<file path="config.mk">
export PLATFORM = ihp-sg13g2
export DESIGN_NAME = bit_stream_operand_serializer
export DESIGN_NICKNAME = d
export VERILOG_FILES = /design/src/rtl/bit_stream_operand_serializer.sv
export SDC_FILE = /design/constraint.sdc
export NUM_CORES = 1
export LEC_CHECK = 0
export ABC_AREA = 0
export BUFFER_PORTS_ARGS = -buffer_cell sg13g2_buf_2
export CAP_MARGIN = 20
export CORE_MARGIN = 25
export CORE_UTILIZATION = 50
export CTS_CLUSTER_DIAMETER = 40
export DETAILED_ROUTE_END_ITERATION = 8
export HOLD_SLACK_MARGIN = 0.08
export PLACE_DENSITY = 0.7
export SLEW_MARGIN = 20
export SYNTH_ARGS = -nofsm -noshare
export SYNTH_HDL_FRONTEND = slang
export SYNTH_SLANG_ARGS = --single-unit
</file>
<file path="constraint.sdc">
create_clock -name clk -period 2.4 [get_ports clk]
set_input_delay 0.12 -clock clk [delete_from_list [all_inputs] [get_ports clk]]
set_output_delay 0.12 -clock clk [all_outputs]
set_load 0.1 [all_outputs]
</file>
<file path="src/rtl/bit_stream_operand_serializer.sv">
// bit_stream_operand_serializer: latches operand pairs and streams them LSB-first to a bit-serial adder,
// padding each frame with 0/0 guard bits so the adder's carry drains between frames.
module bit_stream_operand_serializer #(
    parameter int WIDTH      = 8,
    parameter int GUARD_BITS = 1
) (
    input  logic             clk,
    input  logic             rst,
    input  logic             in_valid,
    output logic             in_ready,
    input  logic [WIDTH-1:0] in_a,
    input  logic [WIDTH-1:0] in_b,
    output logic             a_bit,
    output logic             b_bit,
    output logic             bit_valid,
    output logic             bit_first,
    output logic             bit_last
);
    localparam int FRAME = WIDTH + GUARD_BITS;
    localparam int CW    = $clog2(FRAME);
    localparam logic [1:0] DRAIN = 2'd0, IDLE = 2'd1, SHIFT = 2'd2, GUARD = 2'd3;

    logic [1:0]       state;
    logic [CW-1:0]    cnt;
    logic [WIDTH-1:0] sa, sb;
    logic             accept, shift_end, guard_end;

    assign shift_end = cnt == CW'(WIDTH - 1);
    assign guard_end = cnt == CW'(FRAME - 1);
    assign accept    = in_valid && in_ready;

    // outputs are decoded from registers only; rst forces the adder inputs to 0/0 immediately
    assign in_ready  = !rst && (state == IDLE || (state == GUARD && guard_end));
    assign a_bit     = !rst && state == SHIFT && sa[0];
    assign b_bit     = !rst && state == SHIFT && sb[0];
    assign bit_valid = !rst && state[1];
    assign bit_first = !rst && state == SHIFT && cnt == '0;
    assign bit_last  = !rst && state == GUARD && guard_end;

    always_ff @(posedge clk) begin
        if (rst) begin
            state <= DRAIN;
            cnt   <= '0;
            sa    <= '0;
            sb    <= '0;
        end else if (accept) begin
            state <= SHIFT;
            cnt   <= '0;
            sa    <= in_a;
            sb    <= in_b;
        end else if (state == SHIFT) begin
            sa    <= sa >> 1;
            sb    <= sb >> 1;
            cnt   <= cnt + 1'b1;
            state <= shift_end ? GUARD : SHIFT;
        end else if (state == GUARD) begin
            cnt   <= cnt + 1'b1;
            state <= guard_end ? IDLE : GUARD;
        end else if (state == DRAIN) begin
            state <= IDLE;
        end
    end
endmodule
</file>
Word-level counts from Yosys, hierarchy flattened --
Index checks and enable logic that the tools add are counted.
Operators by class: $add $sub $neg 1, multipliers 0, div/mod/pow operators 0, magnitude comparators 0, equality and inequality tests 5, shift-type cells 0, mux-type cells 12, bitwise logic cells 0, reductions and logical operators 19
Operators with widths (number):
- 8-bit two-way mux | 4
- 1-bit logical AND | 10
- 2-bit two-way mux | 5
- 4-bit two-way mux | 2
- 4-bit by 1-bit adder with 4-bit output (second input constant) | 1
- 2-bit == test (second input constant) | 2
- 4-bit by 3-bit == test with 1-bit output (second input constant) | 1
- 4-bit == test (second input constant) | 1
- 4-bit zero test | 1
- 2-bit nonzero test | 2
- 4-bit nonzero test | 1
- 3-bit nonzero test | 1
- 2-bit by 1-bit == test with 1-bit output (second input constant) | 1
- 2-bit zero test | 1
- 2-bit OR reduction | 1
- 1-bit zero test | 1
- 1-bit logical OR | 1
- 1-bit two-way mux | 1
Word-level totals: register bits after elaboration 22, bits in latches 0, memory bits (writable) 0, bits in read-only memories 0, input port bits 19, output and inout bits 6, word-level logic and storage cells 42, memories kept 0

Logic depth before layout (Yosys ltp) --
Gate-level depths: netlist of run 1.
depth after elaboration 6, gate-level depth with buffers 6, depth with buffers taken out 4

Worst setup path before layout of run 1 --
OpenSTA, ideal clock, no wires.
kind reg-to-output, from register state[1], to output bit_first, arrival time 1.820 ns, path slack 0.460 ns, cell stages (with the launch flop) 5, buffers on the path 2, cells stage by stage dfrbpq_1 > buf_2 > nand2b_1 > buf_1 > nor4_1
On the way: longest elaborated chain between the ends 3
Ends and longest elaborated chain:
- start: declaration | RTL line 23 | logic [1:0] state;
- start signal: assignment | RTL line 55 | state <= shift_end ? GUARD : SHIFT;
- start signal: assignment | RTL line 58 | state <= guard_end ? IDLE : GUARD;
- 2-bit == test | RTL line 37 | assign bit_first = !rst && state == SHIFT && cnt == '0;
- 1-bit logical AND (2 in series) | RTL line 37
- end: declaration | RTL line 16 | output logic bit_first,
Every way passes these cells.

Final worst setup path of run 1 --
from register cnt[0], to register sb[5]
On the way: longest elaborated chain between the ends 6
Ends and longest elaborated chain:
- start: declaration | RTL line 24 | logic [CW-1:0] cnt;
- start signal: assignment | RTL line 54 | cnt <= cnt + 1'b1;
- start signal: assignment | RTL line 57 | cnt <= cnt + 1'b1;
- 4-bit == test * | RTL line 29 | assign guard_end = cnt == CW'(FRAME - 1);
- 1-bit logical AND * | RTL line 33 | assign in_ready = !rst && (state == IDLE || (state == GUARD && guard_end));
- 1-bit logical OR * | RTL line 33
- 1-bit logical AND * | RTL line 33
- 1-bit logical AND * | RTL line 30 | assign accept = in_valid && in_ready;
- 8-bit two-way mux or 2-bit nonzero test (tied branches)
- end signal: assignment | RTL line 50 | sb <= in_b;
- end signal: assignment | RTL line 53 | sb <= sb >> 1;
- end: declaration | RTL line 25 | logic [WIDTH-1:0] sa, sb;
Every way passes the cells marked *; elsewhere a longest branch is shown, timed or not. A chain may end at the register's enable or synchronous reset.

==> results.md, run 1 <==
- Antenna Violating Nets Remaining: 0
- Core Region: 4350 µm²
- Final cycle utilization of the critical path: 62.5%
- Placer Congestion: 0.481
- Power Density: 302 nW/µm²
- Die Span Y: 118 µm
- Crit Path Category: flop to flop
- Gr usage total: 4.27%
- Status: completed
- Post-synthesis compound-gate area fraction: 1.41%
- Wire length on Metal2: 2.43 mm
- Reg2reg path depth: 6
- Largest net degree at the start of global routing: 9
- Iter 0 DRT Violations: 55
- Num CTS Buffers: 5
- Area fraction of the dominant cell type after synthesis: 46.4%
- First-pass GRT wire length: 6.63 mm
- Tmin final: 1500 ps
- TritonCTS Sinks: 22
- Largest family of logic cells by synthesized area: simple AND/OR/NAND/NOR gates
- RSZ-0062 raised after global routing: false
- Final Max Slew Viols: 0
- Combinational group share of total power: 17.1%
- # Taps: 0
- Final Util: 62.5%
- Final setup skew: 5.89 ps
- Post-CTS setup buffers: 0
- Net Switching: 0.168 mW
- Routed WL: 4.04 mm
- Metal3 wire length: 1.58 mm
- DRC: 0
- Initial core utilization: 53.4%
- Ys Warns: 1
- Mean area per synthesized cell: 16.6 µm²
- Setup crit end kind: flop
- Netlist cell types: 26
- Top Ports: 25
- Clk buf depth: 2
- Switching share of total power: 20.5%
- Worst Max-Slew Pin Slew: 217 ps
- Hold Path Sink: sb[7]
- Yosys top cell by area: dfrbpq_1
- WP data arrival: 1580 ps
- Setup WS pre-CTS: 916 ps
- Length of routed Metal4 wiring: 24 µm
- Mux contribution to synthesized area: 13.1%
- Post-CTS Hold Fix Bufs: 0
- DPL Wire Length: 3.23 mm
- Crit Reg-Reg Startpoint: cnt[0]
- Hold Path Stages: 2
- Final setup vio count: 0
- Post-Synthesis Cells: 140
- Syn Std Cell Area: 2320 µm²
- Xor and xnor area share after synthesis: 2.50%
- Initial antenna violation count: 0
- Worst min path class: primary input to flop
- Max-cap viol count: 0
- Sequential Power Share: 67.8%
- Clock root cell: buf_2
- Peak Freq: 0.667 GHz
- Layout overhead on the synthesized area: 17.2%
- Commonest non-fill, non-tap cell in the layout: nor2_1
- Internal: 0.653 mW
- Peak fanout along the critical path: 6
- Vias in the first global route: 1078
- Final hold vios: 0
- Final net count: 215
- Pins over their fanout limit: 0
- Critical Path RT: 2480 ps
- Resize count post-CTS: 0
- Worst hold start: in_b[7]
- Lkg Pwr: 114 nW
- H-tree level count: 2
- Flops & latches, synth: 22
- Commonest non-fill, non-tap cells in the layout: nor2_1 (33), buf_2 (29), dfrbpq_1 (22), tiehi (22), nor3_1 (18)
- Simple-gate portion of the synthesized area: 30.5%
- First-pass DRT Iterations: 2
- Detailed-route wire length per cell: 20.6 µm
- Fin Setup TNS: 0 ps
- Die ar.: 14000 µm²
- Worst VDD drop: 1730 µV
- DR vias/cell: 5.17
- Power share of the clock group: 15.2%
- Grt total ovfl: 0
- Worst R2R End: sb[5]
- Via count: 1013
- Total power: 0.822 mW
- Post-synthesis sequential area ratio: 46.4%
- Clock transition at path regs: 60 ps
- TritonCTS clock tree: done
- Worst skew pair latency: 200 ps
- Top area cells in the synthesized netlist: dfrbpq_1 (46%), nor2_1 (10%), nor3_1 (7.0%), mux2_2 (6.9%), mux2_1 (6.3%)
- # diodes: 0
- Final setup margin: 901 ps
- Setup crit start kind: flop
- Slew headroom: 91.3%
- Chip width: 118 µm
- I/O Buffers: 24
- Layout cell share with drive strength beyond 1: 19.4%
- R2R setup slack: 900 ps
- Row cnt: 17
synth_stat cells (all sizes together):
cell    number
a21oi        1
a221oi       1
and2         7
and3         1
buf          9
dfrbpq      22
inv          2
mux2        16
nand2        1
nand2b       1
nand3        2
nand4        2
nor2        33
nor2b       16
nor3        18
nor4         1
o21ai        1
or3          1
tiehi        1
xnor2        2
xor2         2
power groups by stage:
stage | combinational, mW | sequential [mW] | clock (mW)
after floorplan | 0.117 | 0.562 | 0
after global placement | 0.136 | 0.566 | 0
after detailed placement | 0.140 | 0.567 | 0
after CTS | 0.141 | 0.557 | 0.129
after global routing | 0.157 | 0.558 | 0.144
final | 0.140 | 0.557 | 0.124
how the worst max path moves through the flow:
stage | start | endpoint | slack, ps | depth (start not counted)
CTS | cnt[0] | sb[5] | 900 | 6
detailed placement | cnt[0] | sb[3] | 920 | 6
finish | cnt[0] | sb[5] | 900 | 6
global placement | cnt[0] | sb[2] | 960 | 6
global route | cnt[0] | sb[5] | 770 | 6
floorplan | state[1] | bit_first | 460 | 4
layer usage:
layer	vias up	part of all wire, %	GRT usage, %
Metal3	8	39	5.89
Metal4	0	0.59	0
Metal2	433	60	11.9
Metal1	572	-	-
Metal5	-	0	0
layout make-up:
class	instances	area (µm²)
clock inverter	2	10.9
sequential	22	1080
clock buffer	5	45.4
multi-input combinational	106	1100
inverter	2	10.9
timing repair buffer	37	312
fill	227	1630
tie	22	160
critical path: stages (launching register included):
cell and delay, ps:
dfrbpq_1 240, or3_1 190, o21ai_1 200, and2_1 200, buf_1 170, buf_1 180
mux2_2 210
cell families (layout without fill, tap and decap cells):
family,count (synthesis),after routing
other cells,1,22
xor+xnor,4,4
mux,16,16
simple gates,83,83
flops,22,22
compound gates,3,3
buf+inv,11,46
metrics by stage:
step                cells  cell area, µm²  hold WS, ps
floorplan             161            2470          249
global placement      189            2660          313
detailed placement    189            2660          316
CTS                   196            2720          107
global route          196            2720         86.4
finish                196            2720          113
flip-flops by register name (all words and copies together) (netlist names):
signal  cells
cnt         4
sa          8
sb          8
state       2
Power figures use the tool's default switching activity.
==> run 2: changes to the inputs <==
==> constraint.sdc (replaced) <==
create_clock -name clk -period 1.4 [get_ports clk]
set_input_delay 0.07 -clock clk [delete_from_list [all_inputs] [get_ports clk]]
set_output_delay 0.07 -clock clk [all_outputs]
set_load 0.1 [all_outputs]
==> results.md, run 2 (synthesis results as in run 1) <==
- Resize count post-CTS: 0
- Largest net degree at the start of global routing: 9
- Final cycle utilization of the critical path: 88.9%
- Slowest cell on the critical path: dfrbpq_1
- # diodes: 0
- Die ar.: 14000 µm²
- R2R setup slack: 250 ps
- Crit Path Category: flop to output port
- CP cell instances: or3_1 > o21ai_1 > buf_1 > and2_1 > buf_2
- Fin Setup TNS: 0 ps
- Clock root cell: buf_2
- Commonest non-fill, non-tap cell in the layout: nor2_1
- Largest registers: sa x8, sb x8, cnt x4
- Grt total ovfl: 0
- Reg2reg path depth: 6
- Num CTS Buffers: 5
- Initial core utilization: 53.4%
- Layout cell share with drive strength beyond 1: 20.1%
- Status: completed
- Final setup vio count: 0
- DPL Wire Length: 3.17 mm
- Worst hold start: in_a[5]
- Row cnt: 17
- Peak fanout along the critical path: 6
- Clk buf depth: 2
- Max-cap viol count: 0
- RSZ-0062 raised after global routing: false
- Combinational group share of total power: 17.4%
- Crit Reg-Reg Startpoint: cnt[0]
- WP data arrival: 1170 ps
- Chip width: 118 µm
- Gr usage total: 4.27%
- H-tree level count: 2
- Area of the multi-input gates: 1110 µm²
- I/O Buffers: 24
- First-pass GRT wire length: 6.64 mm
- Hold slack: 129 ps
- Die Span Y: 118 µm
- Setup crit start kind: flop
- Iter 0 DRT Violations: 74
- Vias in the first global route: 1092
- Power Density: 509 nW/µm²
- CP max stage delay: 230 ps
- Worst VDD drop: 4830 µV
- Setup crit end kind: output port
- Worst Max-Slew Pin Slew: 220 ps
- Routed WL: 3.98 mm
- Non-filler cells, final: 199
- Seq. cell area: 1080 µm²
- Fillers: 241
- Commonest non-fill, non-tap cells in the layout: nor2_1 (33), buf_2 (30), dfrbpq_1 (22), tiehi (22), nor3_1 (18)
- Post-CTS Hold Fix Bufs: 2
- Final Max Slew Viols: 0
- Worst min path class: primary input to flop
- Final net count: 218
- TritonCTS clock tree: done
- Hold Path Stages: 3
- Tmin final: 1240 ps
- Internal: 1.12 mW
- Pins over their fanout limit: 0
- Switching share of total power: 20.3%
- Final hold vios: 0
- Antenna Violating Nets Remaining: 0
- Final setup skew: 8.67 ps
- Lkg Pwr: 109 nW
- Peak Freq: 0.803 GHz
- DP Cell Count: 190
- Detailed-route wire length per cell: 20.0 µm
- DRC: 0
- Sequential Power Share: 67.8%
- Hold Path Sink: sa[5]
- Clock transition at path regs: 60 ps
- TritonCTS Sinks: 22
- # Taps: 0
- Power share of the clock group: 14.8%
- Via count: 1002
- Top Ports: 25
- Core Region: 4350 µm²
- First-pass DRT Iterations: 4
- Worst skew pair latency: 200 ps
- Worst R2R End: cnt[0]
- Final Util: 63.7%
- Critical Path RT: 1330 ps
- Net Switching: 0.287 mW
- Slew headroom: 91.2%
- DR vias/cell: 5.04
- Initial antenna violation count: 0
- Layout overhead on the synthesized area: 19.5%
- Post-CTS setup buffers: 0
- Placer Congestion: 0.485
[run 2: cell types whose count changed in the layout (fill, tap and decap cells not counted)]
cell,change
dlygate4sd3_1,+2
buf_2,+1
nor4_1,-1
nor4_2,+1
[run 2: metal layers]
metal   up-vias  GRT usage, %  wire, µm
Metal3       18          5.99      1520
Metal5        -             0         0
Metal1      576             -         -
Metal2      408          11.8      2390
Metal4        0             0        80
[run 2: critical path, delay by kind of cell (launching register included)]
family | cells | cell delay [ps]
buf+inv | 2 | 340
simple gates | 2 | 300
compound gates | 1 | 110
flops | 1 | 230
[run 2: through the flow]
| stage | area [µm²] | total power [mW] | setup slack, ps |
|---|---|---|---|
| after CTS | 2770 | 1.42 | 128 |
| after global routing | 2770 | 1.48 | 49.7 |
| after global placement | 2680 | 1.21 | 282 |
| after detailed placement | 2680 | 1.21 | 260 |
| after floorplan | 2480 | 1.16 | 88.1 |
| final | 2770 | 1.41 | 155 |
[run 2: cell type report]
| class | count | share of cell area (%) |
|---|---|---|
| Multi-Input combinational cell | 106 | 40.2 |
| Sequential cell | 22 | 38.9 |
| Timing Repair Buffer | 40 | 12.8 |
| Tie cell | 22 | 5.76 |
| Clock buffer | 5 | 1.64 |
| Clock inverter | 2 | 0.393 |
| Inverter | 2 | 0.393 |
[run 2: worst max-delay path by stage]
stage | from | to | slack [ps] | cells after the start
2_1_floorplan | state[1] | bit_first | 90 | 4
3_3_place_gp | cnt[0] | sa[3] | 280 | 5
3_5_place_dp | cnt[0] | sa[3] | 260 | 5
4_1_cts | cnt[0] | in_ready | 130 | 5
5_1_grt | cnt[0] | in_ready | 50 | 5
6_report | cnt[0] | in_ready | 160 | 5
[run 2: power by group through the flow]
stage,logic (mW),registers [mW],clock network [mW]
after detailed placement,0.242,0.973,0
after floorplan,0.201,0.964,0
after global placement,0.235,0.970,0
after CTS,0.247,0.957,0.220
after global routing,0.274,0.959,0.246
final,0.246,0.957,0.208
==> run 3: changes to the inputs <==
--- a/config.mk
+++ b/config.mk
@@ -8,7 +8,7 @@
 export ABC_AREA = 0
 export BUFFER_PORTS_ARGS = -buffer_cell sg13g2_buf_2
 export CAP_MARGIN = 20
-export CORE_MARGIN = 25
+export CORE_MARGIN = 30
 export CORE_UTILIZATION = 50
 export CTS_CLUSTER_DIAMETER = 40
 export DETAILED_ROUTE_END_ITERATION = 8
==> constraint.sdc (replaced) <==
create_clock -name clk -period 1.4 [get_ports clk]
set_input_delay 0.07 -clock clk [delete_from_list [all_inputs] [get_ports clk]]
set_output_delay 0.07 -clock clk [all_outputs]
set_load 0.01 [all_outputs]
==> results.md, run 3 (synthesis results as in run 1) <==
- Status: completed
- Worst Max-Slew Pin Slew: 169 ps
- Core Region: 4350 µm²
- Chip width: 128 µm
- First-pass GRT wire length: 6.86 mm
- Peak fanout along the critical path: 8
- Power Density: 502 nW/µm²
- Internal: 1.13 mW
- Die Span Y: 128 µm
- Wire length on Metal2: 2.53 mm
- Antenna Violating Nets Remaining: 0
- Resize count post-CTS: 0
- Crit Path Category: flop to flop
- H-tree level count: 2
- Placer Congestion: 0.490
- Tmin final: 1240 ps
- Final setup skew: 7.29 ps
- TritonCTS Sinks: 22
- Worst skew pair latency: 200 ps
- First-pass DRT Iterations: 4
- Combinational group share of total power: 16.2%
- Max layer used: Metal4
- Worst min path class: primary input to flop
- Net Switching: 0.267 mW
- CP max stage delay: 240 ps
- DPL Wire Length: 3.53 mm
- DRC: 0
- Switching share of total power: 19.2%
- Detailed-route wire length per cell: 22.0 µm
- Final Util: 63.7%
- Slew headroom: 93.3%
- Slowest cell on the critical path: dfrbpq_1
- Row cnt: 17
- DR vias/cell: 5.41
- Final hold vios: 0
- Lkg Pwr: 111 nW
- Setup crit end kind: flop
- Clk buf depth: 2
- Post-CTS setup buffers: 0
- RSZ-0062 raised after global routing: false
- Final cycle utilization of the critical path: 88.4%
- Routed WL: 4.38 mm
- Largest net degree at the start of global routing: 9
- Layout cell share with drive strength beyond 1: 20.1%
- Sequential Power Share: 68.8%
- Vias in the first global route: 1130
- Initial antenna violation count: 0
- Commonest non-fill, non-tap cell in the layout: nor2_1
- Final net count: 218
- Setup crit start kind: flop
- # diodes: 0
- Clock root cell: buf_2
- Worst VDD drop: 2810 µV
- Num CTS Buffers: 5
- Peak Freq: 0.808 GHz
- Length of routed Metal4 wiring: 102 µm
- Metal3 wire length: 1.75 mm
- Critical Path RT: 1490 ps
- CP cell instances: or3_1 > o21ai_1 > and2_1 > buf_2 > mux2_2
- Iter 0 DRT Violations: 72
- Via count: 1077
- Clock transition at path regs: 70 ps
- Pins over their fanout limit: 0
- Initial core utilization: 53.4%
- I/O Buffers: 24
- Power share of the clock group: 15.0%
- Gr usage total: 3.87%
- Commonest non-fill, non-tap cells in the layout: nor2_1 (33), buf_2 (31), dfrbpq_1 (22), tiehi (22), nor3_1 (18)
- Largest registers: sa x8, sb x8, cnt x4
- Layout overhead on the synthesized area: 19.5%
- Final setup vio count: 0
- Die ar.: 16400 µm²
- # Taps: 0
- Max-cap viol count: 0
- Fin Setup TNS: 0 ps
- Top Ports: 25
- WP data arrival: 1330 ps
- Final Max Slew Viols: 0
- TritonCTS clock tree: done
- Grt total ovfl: 0
run 3: changes by cell type in the layout (fill, tap and decap cells not counted):
cell / previous run / this run
buf_1: 13 / 11
buf_2: 30 / 31
dlygate4sd3_1: 2 / 3
nor4_1: 0 / 1
nor4_2: 1 / 0
run 3: layout make-up:
class                           instances  area (µm²)
Sequential cell                        22        1080
Clock buffer                            5        45.4
Multi-Input combinational cell        106        1100
Fill cell                             239        1580
Tie cell                               22         160
Clock inverter                          2        10.9
Timing Repair Buffer                   40         365
Inverter                                2        10.9
run 3: path summary, 6_finish.rpt:
path / slack, ps / endpoint / from / cells after the start
max: 160 / sb[0] / cnt[0] / 5
min: 120 / sa[4] / in_a[4] / 3
max reg2reg: 160 / sb[0] / cnt[0] / 5
min reg2reg: 400 / cnt[0] / cnt[0] / 2
run 3: metal layers:
layer   track usage [%]  vias to the layer above
Metal1                -                      574
Metal2             10.3                      475
Metal3             5.73                       28
Metal4                0                        0
Metal5                0                        -
run 3: per-stage QoR:
| step | hold WS, ps | area, µm² | std cells | power [mW] | setup WS, ps |
|---|---|---|---|---|---|
| floorplan | 199 | 2470 | 161 | 1.14 | 291 |
| global placement | 248 | 2670 | 189 | 1.18 | 234 |
| detailed placement | 252 | 2670 | 189 | 1.19 | 187 |
| CTS | 117 | 2770 | 199 | 1.40 | 166 |
| global route | 104 | 2770 | 199 | 1.45 | 93.8 |
| finish | 124 | 2770 | 199 | 1.39 | 163 |
run 3: power by group through the flow:
stage,registers (mW),logic [mW],clock network [mW]
2_1_floorplan,0.964,0.177,0
3_3_place_gp,0.969,0.211,0
3_5_place_dp,0.973,0.218,0
4_1_cts,0.957,0.225,0.217
5_1_grt,0.960,0.251,0.240
6_report,0.957,0.226,0.209
run 3: timing repair:
action | 4_1_cts | 5_1_grt
endpoints found under the hold margin | 3 | 0
hold buffers | 3 | 0
setup endpoints to repair | 0 | 0
run 3: worst max-delay path: cells and delay by family (launching register included):
family                 cells  cell delay, ps
AND/OR/NAND/NOR            2             380
multiplexers               1             200
buffers and inverters      1             180
flip-flops                 1             240
AO/OA/AOI/OAI              1             110
